--- config.mk ---
export PLATFORM = asap7
export DESIGN_NAME = cla_acc_8bit
export DESIGN_NICKNAME = d
export VERILOG_FILES = /design/src/rtl/cla_pkg.sv /design/src/rtl/cla_8bit_ovf_uvf.sv /design/src/rtl/cla_acc_8bit.sv
export SDC_FILE = /design/constraint.sdc
export NUM_CORES = 1
export LEC_CHECK = 0
export BUFFER_PORTS_ARGS = -buffer_cell BUFx4_ASAP7_75t_R
export CAP_MARGIN = 20
export CORE_ASPECT_RATIO = 1.2
export CORE_UTILIZATION = 56
export CORNER = TC
export DETAILED_ROUTE_END_ITERATION = 12
export PLACE_DENSITY = 0.81
export REMOVE_ABC_BUFFERS = 1
export SLEW_MARGIN = 10
export SYNTH_ARGS = -nofsm -noshare
export SYNTH_HDL_FRONTEND = slang
export SYNTH_SLANG_ARGS = --single-unit
--- constraint.sdc ---
# times in ps, capacitances in fF
create_clock -name clk -period 330 [get_ports clk]
set_clock_uncertainty 5 [all_clocks]
set_input_delay 33 -clock clk [delete_from_list [all_inputs] [get_ports clk]]
set_output_delay 33 -clock clk [all_outputs]
set_load 2 [all_outputs]
--- src/rtl/cla_pkg.sv ---
// Shared types and constants for the CLA frame accumulator.
// Build option: define CLA_ACC_SAT_EN to saturate the accumulator on overflow.
package cla_pkg;

  localparam int unsigned DATA_W = 8;
  localparam int unsigned CNT_W  = 8;

  localparam logic [DATA_W-1:0] SAT_MAX = 8'h7F;
  localparam logic [DATA_W-1:0] SAT_MIN = 8'h80;

  typedef enum logic [1:0] {
    IDLE  = 2'd0,
    ACCUM = 2'd1,
    HOLD  = 2'd2
  } acc_state_t;

  // Increment by one as a bit-level carry chain; keeps the count free of any adder operator.
  function automatic logic [CNT_W-1:0] cnt_incr(input logic [CNT_W-1:0] v);
    return v ^ {&v[6:0], &v[5:0], &v[4:0], &v[3:0], &v[2:0], &v[1:0], v[0], 1'b1};
  endfunction

endpackage

--- src/rtl/cla_8bit_ovf_uvf.sv ---
// 8-bit two-group carry-lookahead adder with signed overflow/underflow flags.
module cla_8bit_ovf_uvf
  import cla_pkg::*;
(
  input  logic [DATA_W-1:0] a,
  input  logic [DATA_W-1:0] b,
  output logic [DATA_W-1:0] sum_c,
  output logic              ovf_c,
  output logic              uvf_c
);

  // Lookahead carries out of each bit of a 4-bit group (index 3 is the group carry-out).
  function automatic logic [3:0] cla4(input logic [3:0] g, input logic [3:0] p, input logic ci);
    logic [3:0] c;
    c[0] = g[0] | (p[0] & ci);
    c[1] = g[1] | (p[1] & g[0]) | (p[1] & p[0] & ci);
    c[2] = g[2] | (p[2] & g[1]) | (p[2] & p[1] & g[0]) | (p[2] & p[1] & p[0] & ci);
    c[3] = g[3] | (p[3] & g[2]) | (p[3] & p[2] & g[1]) | (p[3] & p[2] & p[1] & g[0])
         | (&p & ci);
    return c;
  endfunction

  logic [DATA_W-1:0] gen;
  logic [DATA_W-1:0] prop;
  logic [3:0]        c_lo;
  logic [3:0]        c_hi;
  logic [DATA_W-1:0] c_in;

  // Generate/propagate, group carries and sum bits.
  always_comb begin
    gen   = a & b;
    prop  = a ^ b;
    c_lo  = cla4(gen[3:0], prop[3:0], 1'b0);
    c_hi  = cla4(gen[7:4], prop[7:4], c_lo[3]);
    c_in  = {c_hi[2:0], c_lo[3:0], 1'b0};
    sum_c = prop ^ c_in;
    // Sign-bit carry-in vs carry-out disagree only when both operands share a sign.
    ovf_c = c_in[7] & ~c_hi[3];
    uvf_c = ~c_in[7] & c_hi[3];
  end

endmodule

--- src/rtl/cla_acc_8bit.sv ---
// Frame accumulator: sums BLOCK_LEN signed bytes per frame, then holds the result
// with sticky overflow/underflow flags until downstream accepts it.
// Build option: CLA_ACC_SAT_EN clamps the accumulator to 0x7F/0x80 on overflow.
module cla_acc_8bit
  import cla_pkg::*;
#(
  parameter int unsigned BLOCK_LEN = 4
) (
  input  logic              clk,
  input  logic              rst_n,
  input  logic              clear,
  input  logic              in_valid,
  output logic              in_ready,
  input  logic [DATA_W-1:0] in_data,
  output logic              out_valid,
  input  logic              out_ready,
  output logic [DATA_W-1:0] out_data,
  output logic              out_ovf,
  output logic              out_uvf,
  output logic              busy
);

  localparam logic [CNT_W-1:0] LAST_CNT = CNT_W'(BLOCK_LEN);

  acc_state_t        state_q, state_d;
  logic [DATA_W-1:0] acc_q, acc_d;
  logic [CNT_W-1:0]  cnt_q, cnt_d;
  logic              ovf_q, ovf_d;
  logic              uvf_q, uvf_d;

  logic [DATA_W-1:0] add_sum;
  logic              add_ovf;
  logic              add_uvf;
  logic [DATA_W-1:0] step_acc;
  logic [CNT_W-1:0]  cnt_inc;
  logic              in_hs;

  // acc is always zero in IDLE, so the same adder path starts a frame with 0 + in_data.
  cla_8bit_ovf_uvf u_add (
    .a     (acc_q),
    .b     (in_data),
    .sum_c (add_sum),
    .ovf_c (add_ovf),
    .uvf_c (add_uvf)
  );

  // Status outputs decoded straight from the state and data flops.
  assign in_ready  = (state_q != HOLD);
  assign out_valid = (state_q == HOLD);
  assign busy      = (state_q != IDLE);
  assign out_data  = acc_q;
  assign out_ovf   = ovf_q;
  assign out_uvf   = uvf_q;
  assign in_hs     = in_valid & in_ready;
  assign cnt_inc   = cnt_incr(cnt_q);

  // Value loaded into acc on an accepted operand.
  always_comb begin
    step_acc = add_sum;
`ifdef CLA_ACC_SAT_EN
    if (add_ovf) begin
      step_acc = SAT_MAX;
    end else if (add_uvf) begin
      step_acc = SAT_MIN;
    end
`endif
  end

  // Next-state and datapath update.
  always_comb begin
    state_d = state_q;
    acc_d   = acc_q;
    cnt_d   = cnt_q;
    ovf_d   = ovf_q;
    uvf_d   = uvf_q;
    if (clear) begin
      state_d = IDLE;
      acc_d   = '0;
      cnt_d   = '0;
      ovf_d   = 1'b0;
      uvf_d   = 1'b0;
    end else begin
      unique case (state_q)
        // cnt is zero in IDLE and BLOCK_LEN >= 2, so the first operand always lands in ACCUM.
        IDLE, ACCUM: begin
          if (in_hs) begin
            acc_d   = step_acc;
            cnt_d   = cnt_inc;
            ovf_d   = ovf_q | add_ovf;
            uvf_d   = uvf_q | add_uvf;
            state_d = (cnt_inc == LAST_CNT) ? HOLD : ACCUM;
          end
        end
        HOLD: begin
          if (out_ready) begin
            state_d = IDLE;
            acc_d   = '0;
            cnt_d   = '0;
            ovf_d   = 1'b0;
            uvf_d   = 1'b0;
          end
        end
        default: begin
          state_d = IDLE;
          acc_d   = '0;
          cnt_d   = '0;
          ovf_d   = 1'b0;
          uvf_d   = 1'b0;
        end
      endcase
    end
  end

  // State and datapath registers.
  always_ff @(posedge clk or negedge rst_n) begin
    if (!rst_n) begin
      state_q <= IDLE;
      acc_q   <= '0;
      cnt_q   <= '0;
      ovf_q   <= 1'b0;
      uvf_q   <= 1'b0;
    end else begin
      state_q <= state_d;
      acc_q   <= acc_d;
      cnt_q   <= cnt_d;
      ovf_q   <= ovf_d;
      uvf_q   <= uvf_d;
    end
  end

endmodule

# ---- Word-level counts from Yosys, hierarchy flattened
# Index checks and enable logic that the tools add are counted.
dict set report op_classes {
  n_addsub 0
  n_mul 0
  div_mod_pow 0
  magnitude_cmp 0
  n_eq_ne 6
  shift 0
  n_mux 19
  bitwise 51
  n_reduce_logical 11
}
# cell count
set op_table {}
lappend op_table {{8-bit 2-to-1 mux} 5}
lappend op_table {{8-bit case mux with 2 select lines} 2}
lappend op_table {{1-bit AND} 27}
lappend op_table {{8-bit bitwise XOR} 3}
lappend op_table {{1-bit OR} 18}
lappend op_table {{8-bit AND} 1}
lappend op_table {{8-bit by 3-bit == test with 1-bit output, second input constant} 1}
lappend op_table {{2-bit 2-to-1 mux} 4}
lappend op_table {{4-bit AND reduction} 2}
lappend op_table {{7-bit AND reduction} 1}
lappend op_table {{6-bit AND reduction} 1}
lappend op_table {{1-bit 2-to-1 mux} 5}
lappend op_table {{5-bit AND reduction} 1}
lappend op_table {{1-bit case mux with 2 select lines} 2}
lappend op_table {{2-bit case mux with 2 select lines} 1}
lappend op_table {{2-bit AND reduction} 2}
lappend op_table {{3-bit by 2-bit != test with 1-bit output, second input constant} 1}
lappend op_table {{3-bit != test, second input constant} 1}
lappend op_table {{3-bit AND reduction} 1}
lappend op_table {{2-bit by 1-bit == test with 1-bit output, second input constant} 1}
lappend op_table {{2-bit == test, second input constant} 1}
lappend op_table {{2-bit zero test} 1}
lappend op_table {{2-bit != test, second input constant} 1}
lappend op_table {{1-bit NOT} 2}
lappend op_table {{2 further kinds} 2}
dict set report totals {
  ff_bits 20
  latchBits 0
  ramBits 0
  rom_bits 0
  in_bits 13
  n_memories 0
}

# ---- Longest topological paths before layout
dict set report logic_depth {
  ltp_word 13
  depth_mapped 7
  mapped_depth_nobuf 7
}

# ---- By module
# From an unflattened synthesis, not the netlist that was laid out.
dict set report unflattened {
  cells_unflattened 131
  hier_area_um2 18.385
}
# mod n_inst cells_each area_each_um2
set by_module_without_submodules {}
lappend by_module_without_submodules {cla_acc_8bit 1 98 14.347}
lappend by_module_without_submodules {cla_8bit_ovf_uvf 1 33 4.039}

# ---- Worst setup path after synthesis
# Ideal clock, no wire load.
dict set report synth_path {
  path_type {flip-flop to flip-flop}
  from {register acc_q[2] (netlist: out_data[2])}
  to {register uvf_q (netlist: out_uvf)}
  arrival_ps 289.1
  path_slack_ps 12.2
  path_stages_with_launch 8
  n_path_buf 0
  period_less_slack_ps 317.8
  path_cell_list {DFFASRHQNx1 -> XNOR2x1 -> AND2x2 -> AO32x1 -> AO221x1 -> AO21x1 -> OR4x1 -> AOI21x1}
}
dict set report synth_between {
  elab_chain_cells 13
  elab_cells_between_ends 20
}
# element line
set synth_rtl {}
lappend synth_rtl {{start: declaration} cla_acc_8bit.sv:26} ;# logic [DATA_W-1:0] acc_q, acc_d;
lappend synth_rtl {{start signal: assignment} cla_acc_8bit.sv:118} ;# acc_q <= '0;
lappend synth_rtl {{start signal: assignment} cla_acc_8bit.sv:124} ;# acc_q <= acc_d;
lappend synth_rtl {{8-bit AND / 8-bit bitwise XOR (equally long branches)} {cla_8bit_ovf_uvf.sv:31, cla_8bit_ovf_uvf.sv:32}}
lappend synth_rtl {{1-bit AND} cla_8bit_ovf_uvf.sv:18} ;# c[3] = g[3] | (p[3] & g[2]) | (p[3] & p[2] & g[1]) | (p[3] & p[2] & p[1] & g[0])
lappend synth_rtl {{1-bit OR / 1-bit AND (equally long branches) (2 in series)} cla_8bit_ovf_uvf.sv:18}
lappend synth_rtl {{1-bit OR (*)} cla_8bit_ovf_uvf.sv:18}
lappend synth_rtl {{1-bit AND} cla_8bit_ovf_uvf.sv:17} ;# c[2] = g[2] | (p[2] & g[1]) | (p[2] & p[1] & g[0]) | (p[2] & p[1] & p[0] & ci);
lappend synth_rtl {{1-bit OR} cla_8bit_ovf_uvf.sv:17}
lappend synth_rtl {{1-bit NOT} cla_8bit_ovf_uvf.sv:39} ;# uvf_c = ~c_in[7] & c_hi[3];
lappend synth_rtl {{1-bit AND (*)} cla_8bit_ovf_uvf.sv:39}
lappend synth_rtl {{1-bit OR (*)} cla_acc_8bit.sv:90} ;# uvf_d = uvf_q | add_uvf;
lappend synth_rtl {{1-bit 2-to-1 mux (*)} cla_acc_8bit.sv:86} ;# if (in_hs) begin
lappend synth_rtl {{1-bit case mux with 2 select lines (*)} cla_acc_8bit.sv:83} ;# unique case (state_q)
lappend synth_rtl {{1-bit 2-to-1 mux (*)} cla_acc_8bit.sv:76} ;# if (clear) begin
lappend synth_rtl {{end signal: assignment} cla_acc_8bit.sv:127} ;# uvf_q <= uvf_d;
lappend synth_rtl {{end: declaration} cla_acc_8bit.sv:29} ;# logic uvf_q, uvf_d;
# Every way passes the cells marked *; elsewhere a longest branch is shown, timed or not. The select of a mux whose other input is x is not followed.
# A chain may end at the register's enable or synchronous reset.

# ---- Worst setup path after layout
# Ends and elaborated chain as after synthesis.

==> impl_metrics.json <==
{
  "finalNetCount": 211,
  "max_slew_headroom_pct": 73.0,
  "hold-worst-slack_ps": 8.43,
  "syn-cell-area_um2": 19.8,
  "fin_util_pct": 75.2,
  "critPathRequiredTime_ps": 355,
  "cts_made_buffers": 3,
  "overall_track_demand_over_capacity_in_global_routing_pct": 7.47,
  "critical_path.endpoint_type": "flip-flop",
  "ios": 26,
  "drive_above_1_share_pct": 40.6,
  "hold_path_end": "state_q[0]",
  "ys_top_cells_by_count": "DFFASRHQNx1_ASAP7_75t_R, INVx1_ASAP7_75t_R, AO21x1_ASAP7_75t_R",
  "count_of_buffers_from_port_buffering": 25,
  "cts_tree": "done",
  "hold_viol": 0,
  "most_common_cell_in_the_netlist": "DFFASRHQNx1_ASAP7_75t_R",
  "die_width_um": 7.43,
  "overflow_left_after_global_routing": 0,
  "clock_latency_ps": 47,
  "via_count_of_the_first_global_routing_pass": 1416,
  "cts_sinks": 20,
  "min_period_ps": 321,
  "rsz0062_at_grt": "false",
  "power_density_mw_per_mm2": 10900,
  "yosys_register_bits": 20,
  "critical_path_peak_fanout": 4,
  "initial_drc_count": 35,
  "final-setup-viol-count": 0,
  "synth_area_leaders": "DFFASRHQNx1_ASAP7_75t_R, AO21x1_ASAP7_75t_R, XNOR2x2_ASAP7_75t_R",
  "ys.warnings.count": 1,
  "hold_path_class": "in -> reg",
  "cap_viol_max_count": 0,
  "slew_violations": 0,
  "synth_top_area_share_pct": 38.3,
  "dominant_synthesized_flop_cell": "DFFASRHQNx1_ASAP7_75t_R",
  "fin_ws_ps": 9.01,
  "area_growth_pct": 27.2,
  "multi_input_area_um2": 10.9,
  "timing.fmax_ghz": 3.12,
  "cts_root_buffer": "BUFx2_ASAP7_75t_R",
  "htree_num_levels": 1,
  "floorplan.initialDensity_pct": 59.1,
  "core_um2": 33.5,
  "min_delay_path_depth": 3,
  "totalWireLength_um": 381,
  "ant_nets": 0,
  "pre_cts_ws_ps": 7.79,
  "place.gp.congestion": 0.510,
  "dieHeight_um": 8.52,
  "grt_start_max_net_pins": 21,
  "cts_max_path_buffers": 2,
  "worstReg2RegStart": "out_data[2]",
  "run_status": "complete, no violations",
  "synthesis.area_per_instance_um2": 0.136,
  "final.period_utilization_pct": 97.3,
  "rr_endpoint": "out_uvf",
  "path_class": "reg -> reg",
  "seqCellArea_um2": 7.58,
  "synth_cell_types": 33,
  "reg2reg_setup_slack_ps": 9,
  "timing_worst_slew_pin_value_ps": 86.5,
  "yosysTopAreaCell": "DFFASRHQNx1_ASAP7_75t_R",
  "placementRows": 23,
  "detail_route.drc_violations": 0,
  "worst_ir_drop_vdd_mv": 7.85,
  "sum_of_net_half_perimeters_after_detailed_placement_um": 292,
  "num_vias": 1506,
  "hold_start": "in_valid",
  "viasPerCell": 6.20,
  "seq_area_frac_synth_pct": 38.3,
  "worst-endpoint-arrival_ps": 346,
  "cp-start-kind": "flip-flop",
  "synthArstFlopShare_pct": 100,
  "first_pass_grt_wire_length_um": 614,
  "num_antenna_cells": 0,
  "synthesis.instances": 146,
  "power.leakage_nw": 18.4,
  "fillCellCount": 184,
  "clk_pin_slew_worst_paths_ps": 35,
  "timing.setup.tns_ps": 0,
  "drt-wirelength-per-cell_um": 1.57,
  "first_pass_iters": 2,
  "design.die.area_um2": 63.3,
  "worstRegToRegCells": 7
}
repair_timing:
| item | 4_1_cts | 5_1_grt |
|---|---|---|
| setup buffers | 0 | 2 |
| hold buffers | 2 | 0 |
| endpoints found under the setup margin | 0 | 1 |
| hold endpoints to repair | 20 | 0 |
| resized for setup | 0 | 0 |
worst max path at each step:
stage          slack [ps]  depth (start not counted)       to   startpoint
3_3_place_gp           13                          7  out_uvf  out_data[2]
2_1_floorplan          12                          7  out_uvf  out_data[2]
5_1_grt               0.5                          7  out_uvf  out_data[2]
4_1_cts                 5                          7  out_uvf  out_data[2]
6_report                9                          7  out_uvf  out_data[2]
3_5_place_dp            8                          7  out_uvf  out_data[2]
state kept, by name, indices dropped and copies added (netlist names):
signal    count
cnt_q         8
out_data      8
state_q       2
out_uvf       1
out_ovf       1
through the flow:
| stage | std cells | instance area [um^2] | total power, W |
|---|---|---|---|
| after floorplan | 162 | 20.4 | 0.000189 |
| after global placement | 235 | 24.5 | 0.000226 |
| after detailed placement | 235 | 24.5 | 0.000229 |
| after CTS | 241 | 25.0 | 0.000271 |
| after global routing | 243 | 25.2 | 0.000284 |
| final | 243 | 25.2 | 0.000274 |
power by group:
part	internal [W]	total, W	switching [W]
Combinational	0.0000855	0.000149	0.0000633
Sequential	0.0000686	0.0000840	0.0000154
Clock	0.0000196	0.0000417	0.0000222
Total	0.000174	0.000274	0.000101
routing by layer:
layer	track usage (%)	up-vias	wire [um]
M1	-	581	-
M2	16.1	828	137
M3	16.2	83	201
M4	1.85	14	31
M5	1.98	0	11
M6	0	0	0
M7	0	-	0
cell type report:
| cell class | instances | share of cell area, % |
|---|---|---|
| sequential | 20 | 30.1 |
| tap | 46 | 5.32 |
| timing repair buffer | 31 | 12.1 |
| multi-input combinational | 99 | 43.1 |
| clock buffer | 4 | 1.56 |
| inverter | 23 | 4.40 |
| tie | 20 | 3.47 |
layout by cell type (no fill, tap or decap), types with 3 or more instances in the layout:
cell type                instances
OR3x1_ASAP7_75t_R                5
AO22x1_ASAP7_75t_R               3
TIEHIx1_ASAP7_75t_R             20
BUFx3_ASAP7_75t_R                4
OR2x2_ASAP7_75t_R                3
XOR2x2_ASAP7_75t_R               3
BUFx4_ASAP7_75t_R               25
OA21x2_ASAP7_75t_R               7
NAND2x1_ASAP7_75t_R              3
INVx1_ASAP7_75t_R               17
XNOR2x2_ASAP7_75t_R              7
AND2x2_ASAP7_75t_R              12
INVx2_ASAP7_75t_R                5
AND3x1_ASAP7_75t_R               8
OR4x1_ASAP7_75t_R                3
OAI21x1_ASAP7_75t_R              7
AO21x1_ASAP7_75t_R              14
BUFx2_ASAP7_75t_R                5
NOR2x1_ASAP7_75t_R               3
AO32x1_ASAP7_75t_R               4
DFFASRHQNx1_ASAP7_75t_R         20
critical path, stage by stage (launching register included):
cell and delay, ps:
DFFASRHQNx1_ASAP7_75t_R 83, XNOR2x1_ASAP7_75t_R 30, AND2x2_ASAP7_75t_R 23, AO32x1_ASAP7_75t_R 34, AO221x1_ASAP7_75t_R 41, AO21x1_ASAP7_75t_R 32
OR4x1_ASAP7_75t_R 42, AOI21x1_ASAP7_75t_R 13
cells by family after synthesis:
| family | Yosys count | share of synthesized area, % |
|---|---|---|
| other | 1 | 0.221 |
| and+or+nand+nor | 40 | 18.2 |
| adders and majority gates | 2 | 1.32 |
| AOI/OAI and AO/OA | 45 | 25.4 |
| buffers and inverters | 26 | 6.70 |
| DFF | 20 | 38.3 |
| xor gates and xnor gates | 12 | 9.86 |
Power figures use the tool's default switching activity.
